<file path="config.mk">
export PLATFORM = ihp-sg13g2
export DESIGN_NAME = dvp_pixel_packer
export DESIGN_NICKNAME = d
export VERILOG_FILES = /design/src/rtl/dvp_pixel_packer.sv
export SDC_FILE = /design/constraint.sdc
export NUM_CORES = 1
export LEC_CHECK = 0
export BUFFER_PORTS_ARGS = -buffer_cell sg13g2_buf_2
export CAP_MARGIN = 10
export CORE_ASPECT_RATIO = 2
export CORE_MARGIN = 24
export CORE_UTILIZATION = 40
export CTS_CLUSTER_SIZE = 4
export DETAILED_ROUTE_END_ITERATION = 10
export GPL_TIMING_DRIVEN = 0
export PLACE_DENSITY = 0.69
export SLEW_MARGIN = 20
export SYNTH_ARGS = -nofsm -noshare
export SYNTH_HDL_FRONTEND = slang
export SYNTH_SLANG_ARGS = --single-unit
</file>
<file path="constraint.sdc">
create_clock -name clk -period 2 [get_ports clk]
set_input_delay 0.1 -clock clk [delete_from_list [all_inputs] [get_ports clk]]
set_output_delay 0.1 -clock clk [all_outputs]
set_load 0.1 [all_outputs]
</file>
<file path="src/rtl/dvp_pixel_packer.sv">
// -----------------------------------------------------------------------------
// dvp_pixel_packer
//   Captures 8-bit DVP camera bytes, pairs them into 16-bit pixels and packs
//   two pixels into one 32-bit word for a downstream FIFO.  Frame capture is
//   armed by cap_enable and always starts on a full vsync cycle.
//
// Ports
//   clk, reset_n   : pixel clock (rising edge), asynchronous active-low reset
//   dvp_data/href/vsync : camera byte, line-valid, frame-sync
//   cap_enable     : capture request level
//   byte_swap      : 0 -> first byte of a pixel is bits 15:8, 1 -> bits 7:0
//   out_data/out_valid/out_ready : packed word, one-cycle strobe, FIFO not full
//   frame_start/frame_done : one-cycle frame pulses
//   overflow/ovf_clear : sticky dropped-word flag and its clear
//   line_width/frame_lines : pixels of last line, lines of last frame
// -----------------------------------------------------------------------------
module dvp_pixel_packer #(
  parameter int PIXCNT_W  = 12,
  parameter int LINECNT_W = 11
) (
  input  logic                 clk,
  input  logic                 reset_n,
  input  logic [7:0]           dvp_data,
  input  logic                 dvp_href,
  input  logic                 dvp_vsync,
  input  logic                 cap_enable,
  input  logic                 byte_swap,
  output logic [31:0]          out_data,
  output logic                 out_valid,
  input  logic                 out_ready,
  output logic                 frame_start,
  output logic                 frame_done,
  output logic                 overflow,
  input  logic                 ovf_clear,
  output logic [PIXCNT_W-1:0]  line_width,
  output logic [LINECNT_W-1:0] frame_lines
);

  typedef enum logic [1:0] {
    ST_IDLE   = 2'd0,
    ST_SYNC   = 2'd1,
    ST_VBLANK = 2'd2,
    ST_ACTIVE = 2'd3
  } state_t;

  state_t               r_state;
  logic [7:0]           r_data_s1;
  logic                 r_href_s1;
  logic                 r_vsync_s1;
  logic                 r_href_d;
  logic                 r_vsync_d;
  logic                 r_byte_ph;
  logic                 r_pix_ph;
  logic [7:0]           r_first_byte;
  logic [15:0]          r_pix0;
  logic [PIXCNT_W-1:0]  r_pix_cnt;
  logic [LINECNT_W-1:0] r_line_cnt;
  logic [31:0]          r_out_data;
  logic                 r_out_valid;
  logic                 r_frame_start;
  logic                 r_frame_done;
  logic                 r_overflow;
  logic [PIXCNT_W-1:0]  r_line_width;
  logic [LINECNT_W-1:0] r_frame_lines;

  logic                 w_href_rise;
  logic                 w_href_fall;
  logic                 w_vsync_rise;
  logic                 w_vsync_fall;
  logic                 w_byte_ph;
  logic [15:0]          w_pixel;
  logic [PIXCNT_W-1:0]  w_pix_cnt_inc;
  logic [LINECNT_W-1:0] w_line_cnt_inc;

  // Edges are taken between the S1 sample and the previous S1 sample.
  assign w_href_rise  = r_href_s1 & ~r_href_d;
  assign w_href_fall  = ~r_href_s1 & r_href_d;
  assign w_vsync_rise = r_vsync_s1 & ~r_vsync_d;
  assign w_vsync_fall = ~r_vsync_s1 & r_vsync_d;

  // A new line always starts on the first byte of a pixel.
  assign w_byte_ph = w_href_rise ? 1'b0 : r_byte_ph;
  assign w_pixel   = byte_swap ? {r_data_s1, r_first_byte} : {r_first_byte, r_data_s1};

  // Saturating counter increments.
  assign w_pix_cnt_inc  = (r_pix_cnt == {PIXCNT_W{1'b1}}) ? r_pix_cnt : r_pix_cnt + PIXCNT_W'(1);
  assign w_line_cnt_inc = (r_line_cnt == {LINECNT_W{1'b1}}) ? r_line_cnt : r_line_cnt + LINECNT_W'(1);

  assign out_data    = r_out_data;
  assign out_valid   = r_out_valid;
  assign frame_start = r_frame_start;
  assign frame_done  = r_frame_done;
  assign overflow    = r_overflow;
  assign line_width  = r_line_width;
  assign frame_lines = r_frame_lines;

  // Input stage, capture FSM, pixel packing, counters and registered outputs.
  always_ff @(posedge clk or negedge reset_n) begin
    if (!reset_n) begin
      r_state       <= ST_IDLE;
      r_data_s1     <= 8'h00;
      r_href_s1     <= 1'b0;
      r_vsync_s1    <= 1'b0;
      r_href_d      <= 1'b0;
      r_vsync_d     <= 1'b0;
      r_byte_ph     <= 1'b0;
      r_pix_ph      <= 1'b0;
      r_first_byte  <= 8'h00;
      r_pix0        <= 16'h0000;
      r_pix_cnt     <= '0;
      r_line_cnt    <= '0;
      r_out_data    <= 32'h0000_0000;
      r_out_valid   <= 1'b0;
      r_frame_start <= 1'b0;
      r_frame_done  <= 1'b0;
      r_overflow    <= 1'b0;
      r_line_width  <= '0;
      r_frame_lines <= '0;
    end else begin
      r_data_s1     <= dvp_data;
      r_href_s1     <= dvp_href;
      r_vsync_s1    <= dvp_vsync;
      r_href_d      <= r_href_s1;
      r_vsync_d     <= r_vsync_s1;
      r_out_valid   <= 1'b0;
      r_frame_start <= 1'b0;
      r_frame_done  <= 1'b0;

      // A strobe the FIFO cannot take is lost; setting wins over clearing.
      if (r_out_valid && !out_ready) begin
        r_overflow <= 1'b1;
      end else if (ovf_clear) begin
        r_overflow <= 1'b0;
      end else begin
        r_overflow <= r_overflow;
      end

      case (r_state)
        ST_IDLE: begin
          if (cap_enable) r_state <= ST_SYNC;
          else            r_state <= ST_IDLE;
        end
        ST_SYNC: begin
          if (!cap_enable)       r_state <= ST_IDLE;
          else if (w_vsync_rise) r_state <= ST_VBLANK;
          else                   r_state <= ST_SYNC;
        end
        ST_VBLANK: begin
          if (!cap_enable) begin
            r_state <= ST_IDLE;
          end else if (w_vsync_fall) begin
            r_state       <= ST_ACTIVE;
            r_frame_start <= 1'b1;
            r_line_cnt    <= '0;
            r_pix_cnt     <= '0;
            r_byte_ph     <= 1'b0;
            r_pix_ph      <= 1'b0;
          end else begin
            r_state <= ST_VBLANK;
          end
        end
        ST_ACTIVE: begin
          // cap_enable is only consulted at the end of the frame.
          if (w_vsync_rise) begin
            r_frame_done  <= 1'b1;
            r_frame_lines <= r_line_cnt;
            r_byte_ph     <= 1'b0;
            r_pix_ph      <= 1'b0;
            r_state       <= cap_enable ? ST_VBLANK : ST_IDLE;
          end else if (r_href_s1) begin
            if (!w_byte_ph) begin
              r_first_byte <= r_data_s1;
              r_byte_ph    <= 1'b1;
              if (w_href_rise) r_pix_ph <= 1'b0;
            end else begin
              r_byte_ph <= 1'b0;
              r_pix_cnt <= w_pix_cnt_inc;
              if (!r_pix_ph) begin
                r_pix0   <= w_pixel;
                r_pix_ph <= 1'b1;
              end else begin
                r_out_data  <= {w_pixel, r_pix0};
                r_out_valid <= 1'b1;
                r_pix_ph    <= 1'b0;
              end
            end
          end else if (w_href_fall) begin
            // Flush a lone pending pixel; a dangling odd byte is dropped.
            if (r_pix_ph) begin
              r_out_data  <= {16'h0000, r_pix0};
              r_out_valid <= 1'b1;
            end
            r_line_width <= r_pix_cnt;
            r_pix_cnt    <= '0;
            r_line_cnt   <= w_line_cnt_inc;
            r_byte_ph    <= 1'b0;
            r_pix_ph     <= 1'b0;
          end else begin
            r_state <= ST_ACTIVE;
          end
        end
        default: r_state <= ST_IDLE;
      endcase
    end
  end

endmodule

</file>
==> results of run 1 <==
flip-flops by register name (all words and copies together), names as in the netlist:
signal and cells:
frame_done 1, frame_lines 11, frame_start 1, line_width 12
out_data 32, out_valid 1, overflow 1, r_byte_ph 1
r_data_s1 8, r_first_byte 8, r_href_d 1, r_href_s1 1
r_line_cnt 11, r_pix0 16, r_pix_cnt 12, r_pix_ph 1
r_state 2, r_vsync_d 1, r_vsync_s1 1
power by group through the flow:
stage                     sequential (mW)  combinational (mW)  clock, mW
after floorplan                      4.84               0.467          0
after global placement               4.12                1.54          0
after detailed placement             4.12                1.59          0
after CTS                            4.11                1.62       3.34
after global routing                 4.15                1.70       3.47
final                                4.11                1.61       3.33
final cells by class:
class / count / area share (%)
plain buffers: 41 / 4.17
clock inverters: 6 / 0.260
inverters: 31 / 1.34
clock buffers: 49 / 12.0
flip-flops and latches: 122 / 47.5
repair buffers: 124 / 9.14
multi-input cells: 265 / 25.6
path summary, 6_finish.rpt:
| check | start | endpoint | slack (ps) | depth (start not counted) |
|---|---|---|---|---|
| max | r_state[1] | r_pix0[8] | 110 | 12 |
| min | byte_swap | out_data[19] | 150 | 4 |
| max reg2reg | r_state[1] | r_pix0[8] | 110 | 12 |
| min reg2reg | r_href_s1 | r_href_d | 230 | 0 |
| max in group asynchronous | reset_n | out_data[2] | 1040 | 6 |
| min in group asynchronous | reset_n | r_pix0[9] | 270 | 3 |
per-layer routing:
| metal | routed length, um | track usage, % | up-vias |
|---|---|---|---|
| Metal5 | 17 | 0 | - |
| Metal4 | 574 | 0.346 | 4 |
| Metal3 | 7900 | 8.75 | 126 |
| Metal2 | 11800 | 17.9 | 1970 |
| Metal1 | - | - | 2058 |
tightest hold or removal path, cell delays in order:
cell and delay [ps]:
buf_2 110, mux2_1 170, nand3_1 60, o21ai_1 40
metrics by stage:
step	utilization, %	area [um2]
2_1_floorplan	-	9900
3_3_place_gp	43.4	10600
3_5_place_dp	44.6	10800
4_1_cts	51.8	12600
5_1_grt	51.8	12600
6_report	51.8	12600
Yosys cell counts:
cell      number
nor2_1        11
a21o_1         4
a21oi_1       22
a21o_2         1
a221oi_1       1
nand2_2        1
and2_1         8
nand4_1       10
nor3_1         4
and3_1         5
mux2_1        79
a22oi_1        4
nor3_2         1
nor2_2         1
nor2b_1        2
buf_4          9
inv_1         31
or2_1          1
and3_2         1
nand2b_1       9
buf_2         17
buf_8          8
nand3_1       27
o21ai_1       49
nand2_1       11
and4_1         8
nand3b_1       5
dfrbpq_1     122
buf_1          7
kinds of logic (layout without fill, tap and decap cells):
logic type	Yosys count	count (layout)	synth area share, %
multiplexers	79	79	14.5
flip-flops	122	122	60.4
buffers and inverters	72	251	7.00
AO/OA/AOI/OAI	81	81	7.75
AND/OR/NAND/NOR	105	105	10.4
timing repair:
item,CTS,global route
hold buffers,13,0
hold endpoints to repair,14,0
resized for setup,0,0
==> impl_metrics.py, run 1 <==
metrics = {
    "run_status": {
        "status": "finished, violations left",
        "failed_checks": "fanout limit",
    },
    "floorplan": {
        "dieArea_um2": 43100,
        "boundaryPins": 75,
        "core_um2": 24300,
        "start_util_pct": 40.7,
        "placementRows": 58,
        "chipHeight_um": 270,
        "die_w_um": 159,
        "n_tap_cell": 0,
    },
    "clock_network": {
        "clkSinkCount": 122,
        "cts_made_buffers": 49,
        "clock_latency_ps": 360,
        "root_buffer": "buf_8",
        "clockBufferDepth": 3,
        "tritoncts": "built",
        "clk_pin_slew_ps": 20,
        "cts_setup_buffers": 0,
        "htree_num_levels": 5,
    },
    "timing": {
        "period_share_pct": 94.5,
        "fin_ws_ps": 110,
        "setup_viol": 0,
        "timing_hold_violations_final": 0,
        "rsz0062_at_grt": "no",
        "max_clock_freq_ghz": 0.529,
        "worstMarginPinSlew_ps": 286,
        "relSlewSlack_pct": 88.6,
        "finClkSkew_ps": 5.69,
        "whs_ps": 153,
        "min_period_ps": 1890,
        "report.final.slew_viol_count": 0,
        "fanout_violations": 1,
        "setup-tns-final_ps": 0,
    },
    "yosys": {
        "synthTopCellsByArea": "dfrbpq_1 60%, mux2_1 14%, o21ai_1 4.5%, nand3_1 2.5%, a21oi_1 2.0%",
        "synth_seq_cells": 122,
        "yosysWarningCount": 1,
        "ys_types": 29,
        "synth_top_area_cell": "dfrbpq_1",
        "syn-cell-area_um2": 9900,
        "syn_area_per_cell_um2": 21.6,
        "syn_nets": 475,
        "seq_area_frac_synth_pct": 60.4,
        "synth_top_area_share_pct": 60.4,
        "synthCells": 459,
    },
    "detailed_routing": {
        "routed_via_density": 6.52,
        "drtAntennaViolNets": 0,
        "vias": 4158,
        "routedWlPerCell_um": 31.8,
        "first_iter_violations": 265,
        "wirelength_mm": 20.3,
        "drc_errors": 0,
        "dr.pass1.iters": 4,
    },
    "place": {
        "portBuffers": 73,
        "place_congestion": 0.537,
        "place_inst": 570,
        "detailed_place_hpwl_mm": 14.4,
        "place_ws_ps": 137,
    },
    "critical_path": {
        "crit_type": "reg -> reg",
        "cp-end-kind": "flop",
        "critPathLaunchType": "flop",
        "path_buf_inv": 7,
        "cpMostUsedCell": "buf_8",
        "path_cells": "buf_8 > buf_1 > nand2_2 > nor2_2 > buf_8 > buf_1 > nand2_1 > nor3_2 > buf_8 > buf_8 > buf_1 > mux2_1",
        "slowest_stage": "buf_1",
        "cpPeakStageDelay_ps": 230,
        "required_ps": 2240,
        "cp_max_fo": 8,
        "crit_family": "buffers and inverters",
        "crit_arrival_ps": 2130,
    },
    "worst_hold_path": {
        "min_path_type": "in -> reg",
    },
    "power_and_ir_drop": {
        "ir_drop_uv": 12100,
        "internal-power_mw": 6.76,
        "p_sw_share_pct": 25.2,
        "power_switching_mw": 2.28,
        "p_per_area_nw_per_um2": 719,
        "pwr-share-comb_pct": 17.8,
        "sequentialPowerShare_pct": 45.4,
        "clkPwrFrac_pct": 36.8,
        "leakage_nw": 843,
        "total_power_mw": 9.05,
    },
    "grt": {
        "antenna_found_initial": 0,
        "overflow": 0,
        "grt_usage_pct": 6.47,
        "grt_max_degree": 17,
        "grt_pass1_vias": 4228,
        "grt_pass1_wl_mm": 30.9,
    },
    "layout": {
        "layout_commonest_cell": "dfrbpq_1",
        "final_cell_mix": "122 x dfrbpq_1, 90 x buf_2, 79 x mux2_1",
        "layout.nets": 650,
        "multi_input_area_um2": 3230,
        "drive_gt1_share_pct": 25.2,
        "layoutNonFillerInstCount": 638,
        "syn2layout_area_growth_pct": 27.2,
        "nFillCells": 1275,
        "seq_area_um2": 5980,
        "diodes": 0,
    },
    "job": {
        "maxCapViolCount": 0,
    },
}
No activity file was read; power rests on OpenSTA's default activity.
==> run 2: changes to the inputs <==
--- a/config.mk
+++ b/config.mk
@@ -7,7 +7,6 @@
 export LEC_CHECK = 0
 export BUFFER_PORTS_ARGS = -buffer_cell sg13g2_buf_2
 export CAP_MARGIN = 10
-export CORE_ASPECT_RATIO = 2
 export CORE_MARGIN = 24
 export CORE_UTILIZATION = 40
 export CTS_CLUSTER_SIZE = 4
==> run 2 against run 1 <==
Effect of this change: core utilization rose by 1.3 points; via count fell by 6.2%; cell area barely moved; highest routed layer unchanged; the run still ends with fanout limit unresolved; die area decreased by 2.1%; clock skew up 18 ps; routed wire length decreased by 10%; setup slack improved by 140 ps; worst hold slack worse by 54 ps; total power shrank 0.86%; clock-buffer cell count did not move; non-clock buffer count stayed put.
==> impl_metrics.py, run 2 (synthesis gave the netlist of run 1 again) <==
metrics = {
    "detailed_routing": {
        "routedWlPerCell_um": 28.5,
        "routed_via_density": 6.11,
        "dr.pass1.iters": 4,
        "vias": 3900,
        "wirelength_mm": 18.2,
        "drtAntennaViolNets": 0,
        "drc_errors": 0,
        "first_iter_violations": 171,
    },
    "timing": {
        "timing_hold_violations_final": 0,
        "worstMarginPinSlew_ps": 239,
        "max_clock_freq_ghz": 0.571,
        "rsz0062_at_grt": "no",
        "relSlewSlack_pct": 90.5,
        "setup-tns-final_ps": 0,
        "finClkSkew_ps": 23.4,
        "period_share_pct": 87.6,
        "fanout_violations": 1,
        "report.final.slew_viol_count": 0,
        "min_period_ps": 1750,
        "setup_viol": 0,
    },
    "place": {
        "portBuffers": 73,
        "place_congestion": 0.529,
        "detailed_place_hpwl_mm": 13.5,
        "postPlaceCellArea_um2": 10800,
    },
    "clock_network": {
        "clk_pin_slew_ps": 30,
        "htree_num_levels": 5,
        "clkSinkCount": 122,
        "cts_made_buffers": 49,
        "clockBufferDepth": 3,
        "root_buffer": "buf_8",
        "clock_latency_ps": 380,
        "tritoncts": "built",
    },
    "power_and_ir_drop": {
        "power_switching_mw": 2.20,
        "pwr-share-comb_pct": 17.5,
        "leakage_nw": 798,
        "sequentialPowerShare_pct": 45.7,
        "ir_drop_uv": 6150,
        "clkPwrFrac_pct": 36.8,
        "p_per_area_nw_per_um2": 713,
        "internal-power_mw": 6.76,
        "p_sw_share_pct": 24.6,
    },
    "critical_path": {
        "r2r_cells": 12,
        "crit_arrival_ps": 1990,
        "crit_type": "reg -> reg",
        "critPathLaunchType": "flop",
        "cp_max_fo": 8,
        "required_ps": 2240,
        "cp-end-kind": "flop",
    },
    "floorplan": {
        "die_w_um": 205,
        "n_tap_cell": 0,
        "chipHeight_um": 205,
        "start_util_pct": 41.7,
        "placementRows": 40,
        "dieArea_um2": 42100,
        "core_um2": 23700,
        "boundaryPins": 75,
    },
    "grt": {
        "grt_busiest_layer": "Metal2",
        "grt_usage_pct": 6.00,
        "overflow": 0,
        "use_metal2_pct": 14.9,
        "gr-usage-metal3_pct": 9.57,
        "grt_pass1_wl_mm": 28.9,
        "antenna_found_initial": 0,
        "metal4_usage_pct": 0.0628,
        "grt_max_degree": 17,
        "grt_pass1_vias": 4271,
    },
    "layout": {
        "final_cell_mix": "122 x dfrbpq_1, 92 x buf_2, 79 x mux2_1",
        "syn2layout_area_growth_pct": 27.2,
        "layout_commonest_cell": "dfrbpq_1",
        "stdcell_area_um2": 12600,
        "drive_gt1_share_pct": 25.5,
        "diodes": 0,
        "largest_reg_flops": 32,
        "layout.nets": 650,
    },
    "job": {
        "maxCapViolCount": 0,
    },
    "run_status": {
        "status": "finished, violations left",
        "failed_checks": "fanout limit",
    },
    "worst_hold_path": {
        "min_path_type": "in -> async",
    },
}
-- run 2: cell count changes in the layout (fill, tap and decap cells not counted) --
cell	previous run	this run
buf_2	90	92
buf_1	45	43
-- run 2: final timing paths --
kind | from | to | slack (ps)
setup reg to reg | r_state[1] | r_pix0[6] | 250
hold / removal | reset_n | r_line_cnt[8] | 100
hold reg to reg | r_href_s1 | r_href_d | 220
min in group clk | byte_swap | r_pix0[2] | 120
setup / recovery | r_state[1] | r_pix0[6] | 250
max in group asynchronous | reset_n | r_pix_cnt[1] | 1240
-- run 2: repair_timing --
item | in CTS | in global routing
resized for setup | 0 | 2
endpoints found under the setup margin | 0 | 12
endpoints found under the hold margin | 14 | 0
setup buffers | 0 | 0
hold buffers | 13 | 0
-- run 2: power by group through the flow --
| stage | combinational (mW) | clock, mW | sequential (mW) |
|---|---|---|---|
| after floorplan | 0.467 | 0 | 4.84 |
| after global placement | 1.53 | 0 | 4.12 |
| after detailed placement | 1.57 | 0 | 4.13 |
| after CTS | 1.59 | 3.33 | 4.11 |
| after global routing | 1.66 | 3.47 | 4.15 |
| final | 1.57 | 3.30 | 4.10 |
-- run 2: area by class of cell --
type / instances / area, um2
plain buffers: 41 / 524
clock buffers: 49 / 1500
clock inverters: 6 / 32.7
fillers: 1271 / 11100
inverters: 31 / 169
multi-input cells: 265 / 3230
flip-flops and latches: 122 / 5980
repair buffers: 124 / 1150
-- run 2: per-layer routing --
layer	up-vias	routed length, um
Metal4	3	238
Metal3	57	8040
Metal2	1778	9870
Metal5	-	18
Metal1	2062	-
-- run 2: worst max-delay path: stages, from the launching register on --
cell and delay, ps:
dfrbpq_1 180, buf_8 70, buf_1 150, nand2_2 100
nor2_2 100, buf_8 90, buf_1 160, nand2_1 130
nor3_2 110, buf_8 120, buf_8 70, buf_2 140
mux2_1 190
-- run 2: per-stage QoR --
stage                     setup slack [ps]  std cells  total power, mW  utilization, %  hold slack (ps)
final                                  249        638             8.97            53.0             98.8
after global routing                  82.5        638             9.28            53.0             89.2
after CTS                              177        638             9.03            53.0              109
after detailed placement               182        570             5.70            45.6              192
after global placement                 138        532             5.66            44.5              192
after floorplan                        897        459             5.31               -              132
